===== src/rtl/lcrc_tx_sequencer_pkg.sv =====
// Shared data-link definitions for the LCRC transmit sequencer: state encoding,
// LCRC constants, sequence number width and the framing header nibble.
package lcrc_tx_sequencer_pkg;

    localparam int          SEQ_W          = 12;
    localparam logic [31:0] LCRC_POLY      = 32'h04C1_1DB7;
    localparam logic [31:0] LCRC_INIT      = 32'hFFFF_FFFF;
    localparam logic [3:0]  SEQ_HDR_NIBBLE = 4'b0000;

    typedef enum logic [2:0] {
        ST_IDLE,
        ST_SEQ_HI,
        ST_SEQ_LO,
        ST_PAYLOAD,
        ST_CRC
    } seq_state_e;

    function automatic logic [31:0] reflect32(input logic [31:0] v);
        logic [31:0] r;
        for (int i = 0; i < 32; i++) begin
            r[i] = v[31-i];
        end
        return r;
    endfunction

    // The byte engine shifts right, so it needs the bit-reversed polynomial.
    localparam logic [31:0] LCRC_POLY_REFL = reflect32(LCRC_POLY);

endpackage


===== src/rtl/lcrc_tx_sequencer_if.sv =====
// Byte-stream bundle between TLP source, sequencer and replay buffer.
// master = sequencer side, slave = source/replay-buffer side.
interface lcrc_tx_sequencer_if;

    logic       tlp_valid;
    logic [7:0] tlp_data;
    logic       tlp_last;
    logic       tlp_ready;

    logic       dll_valid;
    logic [7:0] dll_data;
    logic       dll_sof;
    logic       dll_eof;
    logic       dll_ready;

    modport master (
        input  tlp_valid, tlp_data, tlp_last, dll_ready,
        output tlp_ready, dll_valid, dll_data, dll_sof, dll_eof
    );

    modport slave (
        output tlp_valid, tlp_data, tlp_last, dll_ready,
        input  tlp_ready, dll_valid, dll_data, dll_sof, dll_eof
    );

endinterface


===== src/rtl/lcrc_tx_sequencer_crc.sv =====
// Combinational reflected CRC-32 byte step: folds one byte, LSB first,
// into the running LCRC register.
module lcrc32_byte_step
    import lcrc_tx_sequencer_pkg::*;
(
    input  logic [31:0] crc_in,
    input  logic [7:0]  byte_in,
    output logic [31:0] crc_next
);

    always_comb begin
        crc_next = crc_in ^ {24'h000000, byte_in};
        for (int i = 0; i < 8; i++) begin
            crc_next = {1'b0, crc_next[31:1]} ^ (crc_next[0] ? LCRC_POLY_REFL : 32'h0000_0000);
        end
    end

endmodule


===== src/rtl/lcrc_tx_sequencer.sv =====
// Data-link transmit sequencer: frames each TLP as a 2-byte sequence header,
// the pass-through payload and a 4-byte inverted LCRC, for the replay buffer.
module lcrc_tx_sequencer
    import lcrc_tx_sequencer_pkg::*;
#(
    parameter int MAX_BYTES = 4096
)
(
    input  logic                 clk,
    input  logic                 rst_n,
    lcrc_tx_sequencer_if.master  bus,
    input  logic                 seq_load,
    input  logic [SEQ_W-1:0]     seq_load_val,
    output logic [SEQ_W-1:0]     next_seq,
    output logic                 len_err,
    output logic                 busy
);

    localparam int              CNT_W    = $clog2(MAX_BYTES + 1);
    localparam logic [CNT_W-1:0] LAST_CNT = CNT_W'(MAX_BYTES - 1);

    seq_state_e       state_q, state_d;
    logic [SEQ_W-1:0] next_seq_q, next_seq_d;
    logic [31:0]      crc_q, crc_d, crc_step;
    logic [CNT_W-1:0] byte_cnt_q, byte_cnt_d;
    logic [1:0]       crc_idx_q, crc_idx_d;
    logic             len_err_q, len_err_d;
    logic             dll_xfer;

    // The byte folded in is always the one currently presented on dll_data.
    lcrc32_byte_step u_step (
        .crc_in   (crc_q),
        .byte_in  (bus.dll_data),
        .crc_next (crc_step)
    );

    always_comb begin
        bus.dll_valid = 1'b0;
        bus.dll_data  = 8'h00;
        bus.dll_sof   = 1'b0;
        bus.dll_eof   = 1'b0;
        bus.tlp_ready = 1'b0;
        unique case (state_q)
            ST_SEQ_HI: begin
                bus.dll_valid = 1'b1;
                bus.dll_data  = {SEQ_HDR_NIBBLE, next_seq_q[11:8]};
                bus.dll_sof   = 1'b1;
            end
            ST_SEQ_LO: begin
                bus.dll_valid = 1'b1;
                bus.dll_data  = next_seq_q[7:0];
            end
            ST_PAYLOAD: begin
                bus.dll_valid = bus.tlp_valid;
                bus.dll_data  = bus.tlp_data;
                bus.tlp_ready = bus.dll_ready;
            end
            ST_CRC: begin
                bus.dll_valid = 1'b1;
                bus.dll_data  = ~crc_q[{crc_idx_q, 3'b000} +: 8];
                bus.dll_eof   = (crc_idx_q == 2'd3);
            end
            default: ;
        endcase
    end

    assign dll_xfer = bus.dll_valid && bus.dll_ready;

    // Everything holds unless a dll transfer happens; IDLE only arms the next frame.
    always_comb begin
        state_d    = state_q;
        next_seq_d = next_seq_q;
        crc_d      = crc_q;
        byte_cnt_d = byte_cnt_q;
        crc_idx_d  = crc_idx_q;
        len_err_d  = 1'b0;
        unique case (state_q)
            ST_IDLE: begin
                if (seq_load) begin
                    next_seq_d = seq_load_val;
                end
                if (bus.tlp_valid) begin
                    crc_d   = LCRC_INIT;
                    state_d = ST_SEQ_HI;
                end
            end
            ST_SEQ_HI: begin
                if (dll_xfer) begin
                    crc_d   = crc_step;
                    state_d = ST_SEQ_LO;
                end
            end
            ST_SEQ_LO: begin
                if (dll_xfer) begin
                    crc_d      = crc_step;
                    byte_cnt_d = '0;
                    state_d    = ST_PAYLOAD;
                end
            end
            ST_PAYLOAD: begin
                if (dll_xfer) begin
                    crc_d      = crc_step;
                    byte_cnt_d = byte_cnt_q + 1'b1;
                    if (bus.tlp_last) begin
                        crc_idx_d = 2'd0;
                        state_d   = ST_CRC;
                    end else if (byte_cnt_q == LAST_CNT) begin
                        // Oversized TLP: cut the frame here; the rest becomes a new frame.
                        crc_idx_d = 2'd0;
                        len_err_d = 1'b1;
                        state_d   = ST_CRC;
                    end
                end
            end
            ST_CRC: begin
                if (dll_xfer) begin
                    crc_idx_d = crc_idx_q + 2'd1;
                    if (crc_idx_q == 2'd3) begin
                        next_seq_d = next_seq_q + 1'b1;
                        state_d    = ST_IDLE;
                    end
                end
            end
            default: state_d = ST_IDLE;
        endcase
    end

    always_ff @(posedge clk or negedge rst_n) begin
        if (!rst_n) begin
            state_q    <= ST_IDLE;
            next_seq_q <= '0;
            crc_q      <= LCRC_INIT;
            byte_cnt_q <= '0;
            crc_idx_q  <= 2'd0;
            len_err_q  <= 1'b0;
        end else begin
            state_q    <= state_d;
            next_seq_q <= next_seq_d;
            crc_q      <= crc_d;
            byte_cnt_q <= byte_cnt_d;
            crc_idx_q  <= crc_idx_d;
            len_err_q  <= len_err_d;
        end
    end

    assign next_seq = next_seq_q;
    assign len_err  = len_err_q;
    assign busy     = (state_q != ST_IDLE);

endmodule

===== src/flat_wrapper.sv =====
// flat-port wrapper written by rule: the top's interface ports become plain ports
module lcrc_tx_sequencer_flat import lcrc_tx_sequencer_pkg::*;
#(
    parameter int MAX_BYTES = 4096
)
  (clk, rst_n, seq_load, seq_load_val, next_seq, len_err, busy, bus_tlp_valid, bus_tlp_data, bus_tlp_last, bus_dll_ready, bus_tlp_ready, bus_dll_valid, bus_dll_data, bus_dll_sof, bus_dll_eof);
  lcrc_tx_sequencer_if bus_i ();
  input  logic clk;
  input  logic rst_n;
  input  logic seq_load;
  input  logic [SEQ_W-1:0] seq_load_val;
  output logic [SEQ_W-1:0] next_seq;
  output logic len_err;
  output logic busy;
  input wire logic [$bits(bus_i.tlp_valid)-1:0] bus_tlp_valid;
  input wire logic [$bits(bus_i.tlp_data)-1:0] bus_tlp_data;
  input wire logic [$bits(bus_i.tlp_last)-1:0] bus_tlp_last;
  input wire logic [$bits(bus_i.dll_ready)-1:0] bus_dll_ready;
  output wire logic [$bits(bus_i.tlp_ready)-1:0] bus_tlp_ready;
  output wire logic [$bits(bus_i.dll_valid)-1:0] bus_dll_valid;
  output wire logic [$bits(bus_i.dll_data)-1:0] bus_dll_data;
  output wire logic [$bits(bus_i.dll_sof)-1:0] bus_dll_sof;
  output wire logic [$bits(bus_i.dll_eof)-1:0] bus_dll_eof;
  assign bus_i.tlp_valid = bus_tlp_valid;
  assign bus_i.tlp_data = bus_tlp_data;
  assign bus_i.tlp_last = bus_tlp_last;
  assign bus_i.dll_ready = bus_dll_ready;
  assign bus_tlp_ready = bus_i.tlp_ready;
  assign bus_dll_valid = bus_i.dll_valid;
  assign bus_dll_data = bus_i.dll_data;
  assign bus_dll_sof = bus_i.dll_sof;
  assign bus_dll_eof = bus_i.dll_eof;
  lcrc_tx_sequencer #(.MAX_BYTES(MAX_BYTES)) u_core (.clk(clk), .rst_n(rst_n), .bus(bus_i), .seq_load(seq_load), .seq_load_val(seq_load_val), .next_seq(next_seq), .len_err(len_err), .busy(busy));
endmodule

===== config.mk =====
export PLATFORM = asap7
export DESIGN_NAME = lcrc_tx_sequencer_flat
export DESIGN_NICKNAME = d
export VERILOG_FILES = /design/src/rtl/lcrc_tx_sequencer_pkg.sv /design/src/rtl/lcrc_tx_sequencer_if.sv /design/src/rtl/lcrc_tx_sequencer_crc.sv /design/src/rtl/lcrc_tx_sequencer.sv /design/src/flat_wrapper.sv
export SDC_FILE = /design/constraint.sdc
export NUM_CORES = 1
export LEC_CHECK = 0
export ABC_AREA = 1
export ABC_CLOCK_PERIOD_IN_PS = 440
export BUFFER_PORTS_ARGS = -buffer_cell BUFx2_ASAP7_75t_R
export CORE_AREA = 2 2 15.2 15.4
export CORNER = TC
export DETAILED_ROUTE_END_ITERATION = 16
export DIE_AREA = 0 0 17.2 17.4
export PLACE_DENSITY = 0.76
export SLEW_MARGIN = 25
export SYNTH_ARGS = -nofsm -noshare
export SYNTH_HDL_FRONTEND = slang
export SYNTH_SLANG_ARGS = --single-unit

===== constraint.sdc =====
# times in ps, capacitances in fF
create_clock -name clk -period 440 [get_ports clk]
set_input_delay 0 -clock clk [delete_from_list [all_inputs] [get_ports clk]]
set_output_delay 0 -clock clk [all_outputs]
set_load 5 [all_outputs]

==> impl_metrics.ini, run 1 <==
[outcome]
status = finished, final reports clean

[timing]
worst_pin_slew_ps = 143.8
tns_ps = 0
postLayoutSetupSlackWorst_ps = 15.94
timing.fmax_mhz = 2358
final_hold_vios = 0
rsz0062_at_grt = false
finalSetupViolations = 0
clock-skew-final_ps = 5.618
report.final.slew_viol_count = 0
finalCritPeriodShare_pct = 96.38
finalWorstPathRequiredPeriod_ps = 424.1
timing.max_slew.rel_slack_pct = 55.08

[global_route]
grt-ovfl-total = 0
first_pass_grt_wire_length_um = 2835
grt_util_all_layers_pct = 7.367
grt_pass1_vias = 5564
largest_net_degree_at_the_start_of_global_routing = 34

[synth]
synth.ff_latch_count = 63
yosysUniqueCellTypes = 41
seq_area_frac_synth_pct = 30.28
synth.cell_area_um2 = 78.86
syn_inst = 586
yosysWarningCount = 1
syn_avg_cell_area_um2 = 0.1346

[worst_setup_path]
timing.critical_path.required_ps = 488
critPathMaxFanout = 7
crit_path_end = u_core.crc_q[19]
startpoint = u_core.state_q[2]
timing.critical_path.arrival_ps = 472
path_class = reg2reg
critical_path.max_stage_delay_ps = 68
timing.reg2reg.setup_slack_ps = 16
worstSetupEndpointType = flip-flop
startpoint_types = flip-flop
crit_chain = BUFx6f -> INVx4 -> AND3x1 -> BUFx3 -> NAND3x2 -> INVx1 -> OAI21x1 -> NAND2x2 -> BUFx3 -> NAND2x1 -> AOI21x1 -> NOR2x2 -> XOR2x2 -> OAI21x1 -> OAI21x1
register_to_register_path_depth = 15
critical_path.slowest_cell = DFFASRHQNx1
r2r_start = u_core.state_q[2]
critical-path-top-cell-by-count = OAI21x1
regToRegEndpoint = u_core.crc_q[19]

[final_layout]
post_synthesis_to_final_layout_area_growth_pct = 18.49
postLayoutCoreUtil_pct = 53.83
fin_nets = 786
fillerInstances = 842
antenna-diode-count = 0
drive_gt1_share_pct = 35.82
final_cell_area_um2 = 93.44

[clock_network]
cts_max_path_buffers = 2
clkTransAtPathRegs_ps = 26
ctsHtreeMaxLevel = 3
cts_sinks = 63
worstSkewPairLatency_ps = 66
tritoncts = done
tritoncts.num_buffers = 9
cts_root_buf = BUFx4

[place]
place.port_buffers = 51
post_place_instance_area_um2 = 88.19
gpl_wtd_cong = 0.5940
dp_hpwl_um = 1392
detailedPlace.worstSlack_ps = 10.20

[floorplan]
die_w_um = 17.20
floorplan.initialDensity_pct = 45.43
num_rows = 49
floorplan_core_area_um2 = 173.6
ioPinCount = 52
fp.dieH_um = 17.40
full_die_area_um2 = 299.3

[min_path]
classification_of_the_worst_slack_hold_path = in2reg
timing.hold.worst.start = seq_load_val[0]

[route]
num_vias = 5926
drtAntennaViolNets = 0
total_drc_errors_in_the_routed_layout = 0
drt-pass1-iter-count = 2
drt_iter0_drc = 129
postRouteWirelength_um = 1821
vias_per_cell = 6.867
routed_wire_per_std_cell_um = 2.110

[run]
maxCapViolations = 0
==> area by class of cell <==
class | count | area (um^2) | share of cell area, %
timing repair buffer | 120 | 9.404 | 10.06
multi-input combinational | 422 | 48.92 | 52.35
tap | 98 | 2.858 | 3.058
clock inverter | 5 | 0.4666 | 0.4993
inverter | 81 | 3.835 | 4.104
clock buffer | 11 | 1.327 | 1.420
sequential | 63 | 23.88 | 25.56
tie | 63 | 2.756 | 2.949
==> Yosys cell counts (all sizes together) <==
library cell | count | area (um^2)
XOR2 | 46 | 7.407
AND2 | 22 | 1.983
NAND2 | 73 | 7.377
OA22 | 2 | 0.2916
NOR2 | 61 | 5.745
OR2 | 4 | 0.3499
NAND3 | 15 | 2.799
OA211 | 2 | 0.2333
AOI22 | 22 | 3.208
OR3 | 7 | 0.6124
BUF | 19 | 2.202
OAI21 | 44 | 5.132
DFFASRHQN | 63 | 23.88
NOR3 | 10 | 1.735
XNOR2 | 4 | 0.6415
AO32 | 4 | 0.4666
AOI21 | 26 | 3.033
OAI22 | 4 | 0.5832
AND3 | 9 | 0.7873
INV | 81 | 3.820
AO22 | 6 | 0.7873
AND5 | 2 | 0.2333
AND4 | 1 | 0.1166
TIEHI | 1 | 0.04374
AO21 | 36 | 3.149
OA21 | 20 | 2.041
OR4 | 2 | 0.2041
==> through the flow <==
stage	hold WS, ps	std cells
2_1_floorplan	-26.67	648
3_3_place_gp	27.65	801
3_5_place_dp	28.27	801
4_1_cts	1.572	856
5_1_grt	0.5531	863
6_report	1.684	863
==> layer usage <==
layer	GRT usage, %	up-vias	routed length (um)
M7	0	-	0
M6	0	0	0
M5	2.590	0	84
M4	1.484	67	142
M3	16.20	358	962
M2	15.24	3301	631
M1	-	2200	-
==> layout by cell type (no fill, tap or decap), types with 2 or more instances in the layout <==
cell type,count
BUFx2,91
INVx1,70
DFFASRHQNx1,63
TIEHIx1,63
NAND2x1,56
NOR2x1,54
OAI21x1,44
XOR2x2,44
AO21x1,36
AOI21x1,26
BUFx3,25
AOI22x1,22
AND2x2,21
OA21x2,20
NAND2x2,17
NAND3x1,12
AND3x1,9
NOR3x1,9
BUFx4,9
INVx2,8
NOR2x2,7
OR3x1,7
AO22x1,6
XNOR2x2,4
OR2x2,4
OAI22x1,4
AO32x1,4
BUFx6f,4
NAND3x2,3
INVx5,3
INVx3,2
INVx4,2
OR4x1,2
AND5x1,2
XOR2x1,2
OA22x2,2
OA211x2,2
BUFx10,2
==> what timing repair did <==
item,CTS,global route
resized for setup,0,1
setup buffers,0,6
hold buffers,39,1
endpoints found under the hold margin,83,1
endpoints found under the setup margin,0,7
==> worst min path at each step <==
stage                         endpoint  depth (start not counted)
floorplan              u_core.crc_q[0]                          0
global placement    u_core.next_seq[0]                          3
detailed placement  u_core.next_seq[0]                          3
CTS                 u_core.next_seq[0]                          6
global route        u_core.next_seq[0]                          6
finish              u_core.next_seq[0]                          6
==> critical path, delay by kind of cell (launching register included) <==
kind                   cells  cell delay (ps)
flip-flops                 1               68
AND/OR/NAND/NOR            5              108
AO/OA/AOI/OAI              4               65
XOR/XNOR                   1               42
buffers and inverters      5              118
==> kinds of logic after synthesis <==
family / count (synthesis) / synth area share (%)
simple gates: 206 / 27.82
buf+inv: 100 / 7.635
compound gates: 166 / 24.00
flops: 63 / 30.28
other cells: 1 / 0.05546
xor+xnor: 50 / 10.21
==> flip-flops by register name, summed over array words and instances (netlist names) <==
name / flops
u_core.crc_idx_q: 2
u_core.crc_q: 32
u_core.next_seq: 12
u_core.byte_cnt_q: 13
u_core.state_q: 3
u_core.len_err: 1
Power of run 1 is not shown: default switching activity piles up to over one toggle a cycle in this logic, so the estimate is an artifact.
==> inputs of run 2 (changes only) <==
CORE_AREA = 2 2 11.4 20.9   (was 2 2 15.2 15.4)
DIE_AREA = 0 0 13.4 22.9   (was 0 0 17.2 17.4)
PLACE_DENSITY = 0.75   (was 0.76)
SKIP_LAST_GASP = 1   (was default)
==> run 2 against run 1 <==
Sequential share of layout area is 0.35 points lower. Critical path type unchanged. Die area up 2.5%. Via count shrank 1.7%. Sequential cell count is the same.
==> impl_metrics.ini, run 2 (synthesis results as in run 1) <==
[place]
gpl_wtd_cong = 0.6577
dp_hpwl_um = 1555
place.port_buffers = 51
dp_cells = 842

[floorplan]
floorplan_core_area_um2 = 174.0
floorplan.initialDensity_pct = 45.31
fp.dieH_um = 22.90
num_rows = 69
die_w_um = 13.40
ioPinCount = 52
full_die_area_um2 = 306.9

[timing]
fin_worst_hold_slack_ps = 5.385
finalSetupViolations = 0
final_hold_vios = 0
finalCritPeriodShare_pct = 98.43
timing.fmax_mhz = 2309
clock-skew-final_ps = 4.383
finalWorstPathRequiredPeriod_ps = 433.1
worst_pin_slew_ps = 136.1
timing.max_slew.rel_slack_pct = 57.46
report.final.slew_viol_count = 0
rsz0062_at_grt = true
tns_ps = 0

[route]
drt-pass1-iter-count = 4
total_drc_errors_in_the_routed_layout = 0
routed_wire_per_std_cell_um = 2.132
vias_per_cell = 6.459
drtAntennaViolNets = 0
num_vias = 5826
drt_iter0_drc = 98
postRouteWirelength_um = 1923

[worst_setup_path]
startpoint = u_core.state_q[1]
worstSetupEndpointType = flip-flop
r2r_start = u_core.state_q[1]
timing.critical_path.arrival_ps = 480
startpoint_types = flip-flop
timing.reg2reg.setup_slack_ps = 7
critPathMaxFanout = 7
timing.critical_path.required_ps = 487
path_class = reg2reg

[final_layout]
finish.cell_count_without_fillers = 902
antenna-diode-count = 0
final_common_cell = BUFx2
drive_gt1_share_pct = 35.73
fillerInstances = 891
area_occupied_by_multi_input_gates_um2 = 48.93
post_synthesis_to_final_layout_area_growth_pct = 20.15
largest_register_ff_count = 32
seqCellArea_um2 = 23.88
registers.top_by_ff_count = u_core.crc_q
layout.cells.most_common_list = 94 x BUFx2, 71 x INVx1, 63 x DFFASRHQNx1, 63 x TIEHIx1, 56 x NAND2x1
fin_nets = 785

[clock_network]
tritoncts = done
cts_max_path_buffers = 2
cts_root_buf = BUFx4
clkTransAtPathRegs_ps = 22
worstSkewPairLatency_ps = 64
tritoncts.num_buffers = 9
cts_sinks = 63
ctsHtreeMaxLevel = 3

[run]
maxCapViolations = 0

[min_path]
classification_of_the_worst_slack_hold_path = in2reg
timing.hold.worst.start = seq_load_val[1]

[global_route]
grt_pass1_vias = 5724
largest_net_degree_at_the_start_of_global_routing = 45
grt_util_all_layers_pct = 7.651
grt-ovfl-total = 0
first_pass_grt_wire_length_um = 2960

[outcome]
status = finished, final reports clean
run 2: critical path: stages (launching register included):
cell         delay (ps)
DFFASRHQNx1          96
BUFx3                42
NOR2x2               24
NAND2x1              20
NAND2x1              19
NOR2x1               22
NAND3x1              26
NAND2x2              26
NAND2x1              45
NAND2x2              18
XOR2x2               37
OR2x2                27
AOI21x1              12
run 2: metal layers:
metal	global-route usage, %	wire length, um
M4	1.961	142
M6	0	0
M5	3.072	89
M7	0.2728	8
M2	12.59	538
M3	18.64	1144
run 2: per-stage QoR:
stage / util, % / setup slack, ps / instance area [um^2]
floorplan: - / 34.14 / 81.58
global placement: 51.43 / 15.08 / 89.51
detailed placement: 51.43 / 8.349 / 89.51
CTS: 54.25 / 9.705 / 94.42
global route: 54.44 / -0.5382 / 94.76
finish: 54.44 / 6.922 / 94.76
run 2: cell type report:
cell class | count | area share, %
timing repair buffer | 119 | 9.940
sequential | 63 | 25.20
tie | 63 | 2.908
clock inverter | 1 | 0.07693
multi-input combinational | 422 | 51.64
clock buffer | 15 | 1.954
inverter | 81 | 4.031
tap | 138 | 4.247
run 2: final timing paths:
check / end / cells past startpoint
min in group asynchronous: u_core.crc_q[14] / 5
min: u_core.next_seq[1] / 5
max: u_core.crc_q[24] / 12
max in group asynchronous: u_core.byte_cnt_q[8] / 6
min reg2reg: u_core.byte_cnt_q[11] / 1
max reg2reg: u_core.crc_q[24] / 12
run 2: timing repair:
item	CTS	global route
resized for setup	0	1
endpoints found under the hold margin	82	0
hold buffers	41	0
endpoints found under the setup margin	0	7
setup buffers	0	3
Power of run 2 is left out for the same reason.
==> inputs of run 3 (changes only) <==
SETUP_SLACK_MARGIN = 30.0   (was default)
==> run 3 against run 2 <==
Fmax up 6.2%. Hold slack better by 0.99 ps. Critical path depth up 2. Register-to-register slack better by 25 ps. Die area unchanged. Utilization up 2.7 points. Global-route usage up 0.30 points. Sequential cell count unchanged.
==> impl_metrics.ini, run 3 (synthesis results as in run 1) <==
[clock_network]
worstSkewPairLatency_ps = 64
cts_max_path_buffers = 2
clkTransAtPathRegs_ps = 22
cts_root_buf = BUFx4
tritoncts = done
ctsHtreeMaxLevel = 3
tritoncts.num_buffers = 9
cts_sinks = 63

[place]
place.port_buffers = 51
dp_hpwl_um = 1555
post_place_instance_area_um2 = 89.51
gpl_wtd_cong = 0.6577

[global_route]
grt_pass1_vias = 5858
grt_util_all_layers_pct = 7.952
first_pass_grt_wire_length_um = 3066
grt-ovfl-total = 0
largest_net_degree_at_the_start_of_global_routing = 45

[outcome]
status = finished, final reports clean

[worst_setup_path]
worstSetupEndpointType = flip-flop
r2r_start = u_core.state_q[2]
timing.critical_path.arrival_ps = 455
timing.critical_path.required_ps = 487
path_class = reg2reg
critical-path-top-cell-by-count = OAI21x1
crit_chain = BUFx6f -> BUFx3 -> NAND3x2 -> NOR2x1 -> INVx1 -> NAND2x1 -> NOR2x1 -> NAND2x2 -> XOR2x2 -> XOR2x1 -> NOR2x2 -> OAI21x1 -> OAI21x1 -> OAI21x1
critical_path.slowest_cell = DFFASRHQNx1
startpoint_types = flip-flop
critPathMaxFanout = 6
regToRegEndpoint = u_core.crc_q[20]
timing.reg2reg.setup_slack_ps = 32
critical_path.max_stage_delay_ps = 62
register_to_register_path_depth = 14

[timing]
finalSetupViolations = 0
clock-skew-final_ps = 4.258
final_hold_vios = 0
timing.max_slew.rel_slack_pct = 62.14
tns_ps = 0
worst_pin_slew_ps = 121.2
finalCritPeriodShare_pct = 92.69
finalWorstPathRequiredPeriod_ps = 407.8
report.final.slew_viol_count = 0
rsz0062_at_grt = true
fin_worst_hold_slack_ps = 6.376
timing.fmax_mhz = 2452

[route]
drt_iter0_drc = 158
routed_wire_per_std_cell_um = 2.160
drtAntennaViolNets = 0
vias_per_cell = 6.504
num_vias = 6140
total_drc_errors_in_the_routed_layout = 0
postRouteWirelength_um = 2039
drt-pass1-iter-count = 4

[final_layout]
antenna-diode-count = 0
layout.cells.most_common_list = 95 x BUFx2, 67 x INVx1, 63 x DFFASRHQNx1, 63 x TIEHIx1
post_synthesis_to_final_layout_area_growth_pct = 26.07
fillerInstances = 857
final_cell_area_um2 = 99.42
drive_gt1_share_pct = 40.32
registers.top_by_ff_count = u_core.crc_q
fin_nets = 827
final_common_cell = BUFx2
largest_register_ff_count = 32

[floorplan]
ioPinCount = 52
floorplan_core_area_um2 = 174.0
full_die_area_um2 = 306.9
fp.dieH_um = 22.90
num_rows = 69
die_w_um = 13.40
floorplan.initialDensity_pct = 45.31

[min_path]
worst_hold_path.num_cells = 5
timing.hold.worst.start = seq_load_val[1]
holdPathEnd = u_core.next_seq[1]
classification_of_the_worst_slack_hold_path = in2reg

[run]
maxCapViolations = 0
-- run 3: changes by cell type in the layout (fill, tap and decap cells not counted), sizes merged --
cell,previous run,this run
BUF,134,176
-- run 3: how the worst max path moves through the flow --
stage | startpoint | end | cells past startpoint | slack [ps]
after floorplan | u_core.state_q[2] | u_core.crc_q[29] | 13 | 34
after global placement | u_core.state_q[1] | u_core.crc_q[18] | 10 | 15
after detailed placement | u_core.state_q[1] | u_core.crc_q[23] | 13 | 8
after CTS | u_core.state_q[0] | u_core.crc_q[23] | 14 | 29
after global routing | u_core.state_q[2] | u_core.crc_q[29] | 14 | 21
final | u_core.state_q[2] | u_core.crc_q[20] | 14 | 32
-- run 3: repair_timing --
| action | CTS | global route |
|---|---|---|
| resized for setup | 11 | 9 |
| pin swaps | 19 | 25 |
| hold buffers | 41 | 0 |
| gates cloned | 2 | 1 |
| setup buffers | 23 | 19 |
| endpoints found under the setup margin | 22 | 21 |
| endpoints found under the hold margin | 83 | 0 |
-- run 3: final cells by class --
class                   instances  area [um^2]  share of cell area (%)
repair buffers                161        13.54                   13.62
multi-input cells             422        49.38                   49.67
inverters                      81        3.907                   3.930
tie cells                      63        2.756                   2.772
clock buffers                  15        1.852                   1.862
flip-flops and latches         63        23.88                   24.02
well taps                     138        4.024                   4.048
clock inverters                 1      0.07290                 0.07332
-- run 3: metrics by stage --
| step | setup slack (ps) | cells | util [%] |
|---|---|---|---|
| final | 32.17 | 944 | 57.12 |
| after global routing | 20.58 | 944 | 57.12 |
| after CTS | 29.30 | 924 | 55.89 |
| after detailed placement | 8.349 | 842 | 51.43 |
| after global placement | 15.08 | 842 | 51.43 |
| after floorplan | 34.14 | 648 | - |
-- run 3: layer usage --
layer | GRT usage [%] | vias to the layer above | wire, um
M7 | 0.4183 | - | 8
M6 | 0 | 2 | 0
M5 | 3.200 | 2 | 95
M4 | 2.052 | 71 | 154
M3 | 19.34 | 353 | 1217
M2 | 13.01 | 3428 | 563
M1 | - | 2284 | -
-- run 3: critical path, delay by kind of cell (launching register included) --
kind	cells	cell delay (ps)
and+or+nand+nor	6	114
xor gates and xnor gates	2	82
buffers and inverters	3	65
AOI/OAI and AO/OA	3	64
DFF	1	62
Power of run 3 is left out for the same reason.
